===== src/rtl/dram_arbiter.sv =====
// rtl/dram_arbiter.sv - three-port DRAM command arbiter with read routing and timeout (option: DRAM_ARB_RR_EN)
module dram_arbiter #(
    parameter int AW      = 32,
    parameter int DW      = 32,
    parameter int TIMEOUT = 1024
) (
    input  logic            clk,
    input  logic            rst_async,
    input  logic            r0_req,
    input  logic [AW-1:0]   r0_addr,
    input  logic [DW-1:0]   r0_wdata,
    input  logic [DW/8-1:0] r0_we,
    output logic            r0_ack,
    input  logic            r1_req,
    input  logic [AW-1:0]   r1_addr,
    input  logic [DW-1:0]   r1_wdata,
    input  logic [DW/8-1:0] r1_we,
    output logic            r1_ack,
    input  logic            r2_req,
    input  logic [AW-1:0]   r2_addr,
    input  logic [DW-1:0]   r2_wdata,
    input  logic [DW/8-1:0] r2_we,
    output logic            r2_ack,
    output logic            rd_valid,
    output logic [1:0]      rd_id,
    output logic [DW-1:0]   rd_data,
    output logic            dram_oe,
    output logic [AW-1:0]   dram_addr,
    output logic [DW-1:0]   dram_wdata,
    output logic [DW/8-1:0] dram_we,
    input  logic [DW-1:0]   dram_rdata,
    input  logic            dram_valid,
    input  logic            dram_busy,
    output logic            timeout_err
);
    localparam int BW = DW / 8;
    localparam int CW = $clog2(TIMEOUT);
    localparam logic [CW-1:0] CNT_LAST = CW'(TIMEOUT - 1);

    typedef enum logic [1:0] {IDLE, ISSUE, WAIT_RD} state_t;

    state_t          state;
    logic [2:0]      ack;
    logic [1:0]      grant_id;
    logic [CW-1:0]   cnt;
    logic [2:0]      req;
    logic [AW-1:0]   req_addr  [3];
    logic [DW-1:0]   req_wdata [3];
    logic [BW-1:0]   req_we    [3];
    logic            win_found;
    logic [1:0]      win_idx;

    assign req          = {r2_req, r1_req, r0_req};
    assign req_addr[0]  = r0_addr;
    assign req_addr[1]  = r1_addr;
    assign req_addr[2]  = r2_addr;
    assign req_wdata[0] = r0_wdata;
    assign req_wdata[1] = r1_wdata;
    assign req_wdata[2] = r2_wdata;
    assign req_we[0]    = r0_we;
    assign req_we[1]    = r1_we;
    assign req_we[2]    = r2_we;

    assign r0_ack = ack[0];
    assign r1_ack = ack[1];
    assign r2_ack = ack[2];

`ifdef DRAM_ARB_RR_EN
    // rr_ptr holds the index where the next search starts
    logic [1:0] rr_ptr;

    always_comb begin : rr_search
        logic [1:0] cand;
        win_found = 1'b0;
        win_idx   = 2'd0;
        cand      = rr_ptr;
        for (int k = 0; k < 3; k++) begin
            if (!win_found && req[cand]) begin
                win_found = 1'b1;
                win_idx   = cand;
            end
            cand = (cand == 2'd2) ? 2'd0 : cand + 2'd1;
        end
    end
`else
    always_comb begin
        win_found = |req;
        win_idx   = req[0] ? 2'd0 : (req[1] ? 2'd1 : 2'd2);
    end
`endif

    always_ff @(posedge clk or posedge rst_async) begin
        if (rst_async) begin
            state       <= IDLE;
            ack         <= '0;
            grant_id    <= '0;
            cnt         <= '0;
            rd_valid    <= 1'b0;
            rd_id       <= '0;
            rd_data     <= '0;
            dram_oe     <= 1'b0;
            dram_addr   <= '0;
            dram_wdata  <= '0;
            dram_we     <= '0;
            timeout_err <= 1'b0;
`ifdef DRAM_ARB_RR_EN
            rr_ptr      <= '0;
`endif
        end else begin
            ack      <= '0;
            dram_oe  <= 1'b0;
            rd_valid <= 1'b0;
            case (state)
                IDLE: begin
                    if (win_found && !dram_busy) begin
                        grant_id     <= win_idx;
                        dram_addr    <= req_addr[win_idx];
                        dram_wdata   <= req_wdata[win_idx];
                        dram_we      <= req_we[win_idx];
                        dram_oe      <= 1'b1;
                        ack[win_idx] <= 1'b1;
`ifdef DRAM_ARB_RR_EN
                        rr_ptr       <= (win_idx == 2'd2) ? 2'd0 : win_idx + 2'd1;
`endif
                        state        <= ISSUE;
                    end
                end
                ISSUE: begin
                    // writes are posted; only reads wait for data
                    if (dram_we != '0) begin
                        state <= IDLE;
                    end else begin
                        cnt   <= '0;
                        state <= WAIT_RD;
                    end
                end
                WAIT_RD: begin
                    if (dram_valid) begin
                        rd_valid <= 1'b1;
                        rd_id    <= grant_id;
                        rd_data  <= dram_rdata;
                        state    <= IDLE;
                    end else if (cnt == CNT_LAST) begin
                        timeout_err <= 1'b1;
                        rd_valid    <= 1'b1;
                        rd_id       <= grant_id;
                        rd_data     <= '0;
                        state       <= IDLE;
                    end else begin
                        cnt <= cnt + 1'b1;
                    end
                end
                default: state <= IDLE;
            endcase
        end
    end
endmodule


===== config.mk =====
export PLATFORM = asap7
export DESIGN_NAME = dram_arbiter
export DESIGN_NICKNAME = d
export VERILOG_FILES = /design/src/rtl/dram_arbiter.sv
export SDC_FILE = /design/constraint.sdc
export NUM_CORES = 1
export LEC_CHECK = 0
export BUFFER_PORTS_ARGS = -buffer_cell BUFx2_ASAP7_75t_R
export CORE_MARGIN = 1.5
export CORE_UTILIZATION = 45
export CORNER = TC
export DETAILED_ROUTE_END_ITERATION = 16
export GPL_TIMING_DRIVEN = 0
export PLACE_DENSITY = 0.9
export SYNTH_ARGS = -nofsm -noshare
export SYNTH_HDL_FRONTEND = slang
export SYNTH_SLANG_ARGS = --single-unit

===== constraint.sdc =====
# times in ps, capacitances in fF
create_clock -name clk -period 340 [get_ports clk]
set_input_delay 17 -clock clk [delete_from_list [all_inputs] [get_ports clk]]
set_output_delay 17 -clock clk [all_outputs]
set_load 2 [all_outputs]

==> results of run 1 <==
[tightest hold or removal path: stages]
cell	delay, ps
BUFx2	16
AO221x1	28
BUFx2	19
OA21x2	22
[cells in the mapped netlist, drive strengths merged]
cell type	count	area (um2)
AND2	134	11.8
AND3	11	0.962
AND5	1	0.117
AO21	135	11.8
AO211	1	0.233
AO221	6	0.875
AO32	35	4.08
AOI21	5	0.583
AOI22	2	0.292
BUF	61	4.80
DFFASRHQN	122	46.2
INV	126	5.53
NAND2	74	6.47
NOR2	8	0.700
NOR3	2	0.321
OA21	68	6.94
OA211	3	0.350
OA221	1	0.233
OAI22	3	0.437
OR2	2	0.175
OR3	7	0.612
OR4	4	0.408
OR5	4	0.481
TIEHI	1	0.0437
[layer usage]
metal / global-route usage (%) / vias up / wire, um
M7: 0 / - / 1
M6: 0 / 2 / 0
M5: 5.19 / 5 / 242
M4: 6.14 / 211 / 547
M3: 27.0 / 975 / 1750
M2: 24.6 / 5486 / 1040
M1: - / 4011 / -
[cell type report]
class / instances / area [um2]
flip-flops and latches: 122 / 46.2
plain buffers: 61 / 4.80
well taps: 110 / 3.21
repair buffers: 594 / 44.0
clock inverters: 11 / 1.05
clock buffers: 20 / 3.98
multi-input cells: 506 / 47.9
inverters: 126 / 5.57
tie cells: 122 / 5.34
fillers: 1021 / 63.2
[timing repair]
item | 4_1_cts | 5_1_grt
gates resized for setup | 0 | 0
endpoints found under the hold margin | 224 | 1
hold buffers | 243 | 1
[power groups by stage]
| stage | sequential, W | clock, W | combinational [W] |
|---|---|---|---|
| after global placement | 0.000609 | 0 | 0.000585 |
| after detailed placement | 0.000610 | 0 | 0.000596 |
| after floorplan | 0.000600 | 0 | 0.000383 |
| after global routing | 0.000612 | 0.000473 | 0.000736 |
| final | 0.000607 | 0.000453 | 0.000705 |
| after CTS | 0.000603 | 0.000456 | 0.000693 |
[through the flow]
| step | power [W] | util, % | instance area [um2] |
|---|---|---|---|
| after global placement | 0.00119 | 61.4 | 138 |
| after CTS | 0.00175 | 71.9 | 162 |
| after global routing | 0.00182 | 71.9 | 162 |
| after detailed placement | 0.00121 | 61.8 | 139 |
| after floorplan | 0.000983 | - | 110 |
| final | 0.00176 | 71.9 | 162 |
[flip-flops by register name, summed over array words and instances (netlist names), 2 cells and up]
name and count:
cnt 10, dram_addr 32, state 2, grant_id 2, rd_data 32, rd_id 2
ack 3, dram_we 4, dram_wdata 32
[cell families after synthesis]
| kind of cell | after synthesis | synth area share, % |
|---|---|---|
| other | 1 | 0.0419 |
| buffers and inverters | 187 | 9.88 |
| flip-flops | 122 | 44.3 |
| AO/OA/AOI/OAI | 259 | 24.7 |
| AND/OR/NAND/NOR | 247 | 21.1 |
[worst max-delay path by stage]
stage                                     end  slack (ps)  cells after the start                 start
CTS                    rd_data[2]$_DFFE_PP0P_          15                      6    cnt[6]$_DFFE_PP0P_
global route          rd_data[13]$_DFFE_PP0P_         0.9                      6    cnt[0]$_DFFE_PP0P_
detailed placement  dram_addr[12]$_DFFE_PP0P_          31                      8  state[1]$_DFFE_PP0P_
finish                rd_data[19]$_DFFE_PP0P_           4                      6    cnt[6]$_DFFE_PP0P_
global placement     dram_addr[9]$_DFFE_PP0P_          32                      8  state[1]$_DFFE_PP0P_
floorplan              rd_data[4]$_DFFE_PP0P_          52                      5    cnt[6]$_DFFE_PP0P_
[cells in the final DEF, fill, tap and decap left out, drive strengths merged]
cell / instances
AND2: 134
AND3: 11
AND5: 1
AO21: 135
AO211: 1
AO221: 6
AO32: 35
AOI21: 5
AOI22: 2
BUF: 675
DFFASRHQN: 122
INV: 137
NAND2: 74
NOR2: 8
NOR3: 2
OA21: 68
OA211: 3
OA221: 1
OAI22: 3
OR2: 2
OR3: 7
OR4: 4
OR5: 4
TIEHI: 122
==> results_dict.tcl, run 1 <==
set metrics [dict create \
    crit_chain "OR5x1, OR5x2, AND2x4, BUFx6f, AO32x1, BUFx2" \
    setup_violations 0 \
    grt_pass1_wl_mm 5.37 \
    path_buf_inv 2 \
    grt_usage_pct 12.8 \
    hold_end "dram_addr[26]$_DFFE_PP0P_" \
    grt_max_degree 58 \
    die_h_um 18.2 \
    fin_nets 1793 \
    dp_hpwl_mm 2.56 \
    cts_setup_buffers 0 \
    hold_slack_ps 6.40 \
    slew_headroom_pct 59.6 \
    viasPerCell 6.39 \
    path_delay_family "simple AND/OR/NAND/NOR gates" \
    power_density_nw_per_um2 10900 \
    path_clk_slew_ps 16 \
    cts_tree "done" \
    p_sw_w 0.000597 \
    firstDrtPassIters 4 \
    worst_r2r_path_depth 6 \
    reg2reg_slack_ps 4 \
    cts.htree.levels 4 \
    min_from "r0_addr[26]" \
    grt_pass1_vias 10500 \
    r2r-start "cnt[6]$_DFFE_PP0P_" \
    ios 351 \
    cts_num_sinks 122 \
    fmax_ghz 2.98 \
    wl_per_cell_um 2.14 \
    rsz0062_at_grt "false" \
    syn_area_per_cell_um2 0.128 \
    yosysWarningCount 1 \
    worstSetupPathType "reg2reg" \
    port-buffer-count 348 \
    die_area_um2 333 \
    path_max_fanout 10 \
    slowest_stage "DFFASRHQNx1" \
    cp.required_ps 416 \
    end_kind "flip-flop" \
    synthCells 816 \
    cts_buffer_depth 2 \
    seq_power_share_pct 34.4 \
    layout-drive-gt1-share_pct 57.5 \
    cts_root_buf "BUFx4" \
    outcome "finished clean" \
    drv_cap 0 \
    pwr-share-comb_pct 39.9 \
    fp.coreArea_um2 225 \
    start_util_pct 46.4 \
    syn_area_um2 104 \
    arrival_ps 411 \
    leakagePower_nw 125 \
    routed_wl_mm 3.57 \
    antenna_cells 0 \
    fin_worst_skew_ps 4.85 \
    worst_slew_pin_slew_ps 129 \
    power.switching_fraction_pct 33.9 \
    holdPathStages 4 \
    period_share_pct 98.7 \
    worstSkewPairLatency_ps 83 \
    pre_cts_slack_ps 31.0 \
    drc 0 \
    hold_viol_final 0 \
    finalWorstSetupSlack_ps 4.29 \
    reg2reg_to "rd_data[19]$_DFFE_PP0P_" \
    synth_seq_cells 122 \
    tns_ps 0 \
    layout.cells.non_filler 1672 \
    ys_seq_area_share_pct 44.3 \
    internal_power_w 0.00117 \
    synth.distinct_cells 29 \
    maxSlewViolCount 0 \
    cp-start-kind "flip-flop" \
    area_delta_synth_final_pct 55.1 \
    min_path_type "in2reg" \
    min_period_ps 336 \
    critPathMaxStageDelay_ps 76 \
    drt_iter0_markers 242 \
    peakVddDrop_v 0.00505 \
    ant_nets 0 \
    vias 10700 \
    clockPowerShare_pct 25.7 \
    gr-total-overflow 0 \
    gp_congestion 0.607 \
    die-width_um 18.2 \
    cts_buffers 17 \
    rows 55 \
    placed_cells 1397 \
]
Note: power is estimated with default switching activity, not from simulation.
==> run 2, diff against run 1 <==
--- a/config.mk
+++ b/config.mk
@@ -6,8 +6,10 @@
 export NUM_CORES = 1
 export LEC_CHECK = 0
 export BUFFER_PORTS_ARGS = -buffer_cell BUFx2_ASAP7_75t_R
+export CELL_PAD_IN_SITES_DETAIL_PLACEMENT = 1
+export CELL_PAD_IN_SITES_GLOBAL_PLACEMENT = 1
 export CORE_MARGIN = 1.5
-export CORE_UTILIZATION = 45
+export CORE_UTILIZATION = 34
 export CORNER = TC
 export DETAILED_ROUTE_END_ITERATION = 16
 export GPL_TIMING_DRIVEN = 0
==> run 2 against run 1 <==
Compared with the run above:
- worst hold slack got worse by 1.2 ps
- final area rose by 0.92%
- critical endpoint is now rd_data[16]$_DFFE_PP0P_
- die area rose by 27%
- sequential share of layout area fell by 0.26 points
- cell count rose by 1.6%
- largest power group unchanged
- combinational power rose by 4.0%
==> results_dict.tcl, run 2 (same netlist as run 1, synthesis figures left out) <==
set metrics [dict create \
    outcome "finished clean" \
    ant_nets 0 \
    largestRegisters "dram_addr (32), dram_wdata (32), rd_data (32)" \
    placed_cells 1415 \
    fin_worst_skew_ps 5.41 \
    start_util_pct 34.6 \
    cts.htree.levels 4 \
    fp.coreArea_um2 302 \
    drv_cap 0 \
    layout-drive-gt1-share_pct 57.8 \
    drc 0 \
    final_common_cell "BUFx2" \
    cts_num_sinks 122 \
    layout.cells.non_filler 1698 \
    cp.required_ps 416 \
    holdPathStages 4 \
    worst_r2r_path_depth 6 \
    grt_usage_pct 11.9 \
    cts_root_buf "BUFx4" \
    firstDrtPassIters 4 \
    cts_buffer_depth 2 \
    min_period_ps 334 \
    finalWorstSetupSlack_ps 5.52 \
    peakVddDrop_v 0.00331 \
    vias 11000 \
    die_area_um2 421 \
    crit_chain "OR3x1, OR5x2, AND2x4, BUFx6f, AO32x1, BUFx2" \
    routed_wl_mm 4.26 \
    rsz0062_at_grt "false" \
    antenna_cells 0 \
    critPathMaxStageDelay_ps 79 \
    reg2reg_slack_ps 6 \
    worstSkewPairLatency_ps 84 \
    die_h_um 20.5 \
    grt_max_degree 49 \
    reg2reg_to "rd_data[16]$_DFFE_PP0P_" \
    area_delta_synth_final_pct 56.6 \
    cts_buffers 17 \
    hold_end "dram_addr[26]$_DFFE_PP0P_" \
    cp-start-kind "flip-flop" \
    path_max_fanout 10 \
    slowest_stage "DFFASRHQNx1" \
    hold_viol_final 0 \
    power_density_nw_per_um2 10900 \
    wl_per_cell_um 2.51 \
    drt_iter0_markers 216 \
    tns_ps 0 \
    cts_tree "done" \
    setup_violations 0 \
    fin_nets 1800 \
    dp_hpwl_mm 2.85 \
    drt-m2-wl_mm 1.32 \
    r2r-start "cnt[1]$_DFFE_PP0P_" \
    arrival_ps 411 \
    grt_pass1_vias 10900 \
    viasPerCell 6.49 \
    rows 64 \
    worstSetupPathType "reg2reg" \
    mostFrequentLayoutCells "645 x BUFx2, 135 x AO21x1, 133 x AND2x2, 123 x INVx1" \
    wl_m4_um 551 \
    hold_slack_ps 5.20 \
    grt_pass1_wl_mm 6.30 \
    die-width_um 20.5 \
    maxSlewViolCount 0 \
    worst_slew_pin_slew_ps 163 \
    port-buffer-count 348 \
    pre_cts_slack_ps 25.7 \
    ios 351 \
    path_clk_slew_ps 16 \
    fmax_ghz 2.99 \
    period_share_pct 98.4 \
    gr-total-overflow 0 \
    leakagePower_nw 126 \
    end_kind "flip-flop" \
    gp_congestion 0.573 \
    min_path_type "in2reg" \
    slew_headroom_pct 49.1 \
    min_from "r0_addr[26]" \
    m3_length_mm 2.11 \
]
run 2: cell count changes in the layout (fill, tap and decap cells not counted), sizes merged:
cell	before	now
CKINVDC	0	2
INV	137	138
BUF	675	680
run 2: routing by layer:
| metal | GRT usage [%] | up-vias | share of wire (%) |
|---|---|---|---|
| M7 | 0 | - | 0 |
| M6 | 0 | 0 | 0 |
| M5 | 4.76 | 4 | 6.4 |
| M4 | 6.64 | 234 | 13 |
| M3 | 25.1 | 861 | 50 |
| M2 | 21.4 | 5893 | 31 |
| M1 | - | 4026 | - |
run 2: worst max-delay path, delay by kind of cell (launching register included):
kind / cells / cell delay [ps]
AO/OA/AOI/OAI: 1 / 33
flip-flops: 1 / 79
buffers and inverters: 2 / 44
AND/OR/NAND/NOR: 3 / 166
run 2: per-stage QoR:
| step | power [W] | instance area, um2 | utilization (%) |
|---|---|---|---|
| after floorplan | 0.000983 | 110 | - |
| after global placement | 0.00120 | 139 | 45.9 |
| after detailed placement | 0.00121 | 140 | 46.2 |
| after CTS | 0.00176 | 163 | 53.9 |
| after global routing | 0.00185 | 164 | 54.1 |
| final | 0.00179 | 164 | 54.1 |
run 2: power breakdown:
| group | leakage, nW | switching [W] | total, W | internal (W) |
|---|---|---|---|---|
| clock network | 7.03 | 0.000211 | 0.000452 | 0.000241 |
| logic | 97.5 | 0.000342 | 0.000733 | 0.000391 |
| registers | 21.1 | 0.0000759 | 0.000604 | 0.000528 |
| total | 126 | 0.000629 | 0.00179 | 0.00116 |
run 2: worst max-delay path by stage:
stage                          from                          to  slack (ps)  cells after the start
2_1_floorplan    cnt[6]$_DFFE_PP0P_      rd_data[4]$_DFFE_PP0P_          52                      5
3_3_place_gp   state[0]$_DFFE_PP0P_  dram_wdata[30]$_DFFE_PP0P_          29                      8
3_5_place_dp   state[1]$_DFFE_PP0P_  dram_wdata[28]$_DFFE_PP0P_          26                      8
4_1_cts          cnt[0]$_DFFE_PP0P_     rd_data[31]$_DFFE_PP0P_          12                      6
5_1_grt          cnt[1]$_DFFE_PP0P_     rd_data[16]$_DFFE_PP0P_           1                      6
6_report         cnt[1]$_DFFE_PP0P_     rd_data[16]$_DFFE_PP0P_           6                      6
run 2: layout make-up:
type | count | area (um2)
plain buffers | 61 | 4.80
multi-input cells | 506 | 47.9
fillers | 2377 | 139
tie cells | 122 | 5.34
clock buffers | 18 | 3.57
repair buffers | 601 | 44.6
flip-flops and latches | 122 | 46.2
well taps | 128 | 3.73
clock inverters | 14 | 1.79
inverters | 126 | 5.58
run 2: timing repair:
action / 4_1_cts / 5_1_grt
setup buffers: 0 / 7
hold buffers: 243 / 1
endpoints found under the hold margin: 134 / 1
resized for setup: 0 / 1
endpoints found under the setup margin: 0 / 4
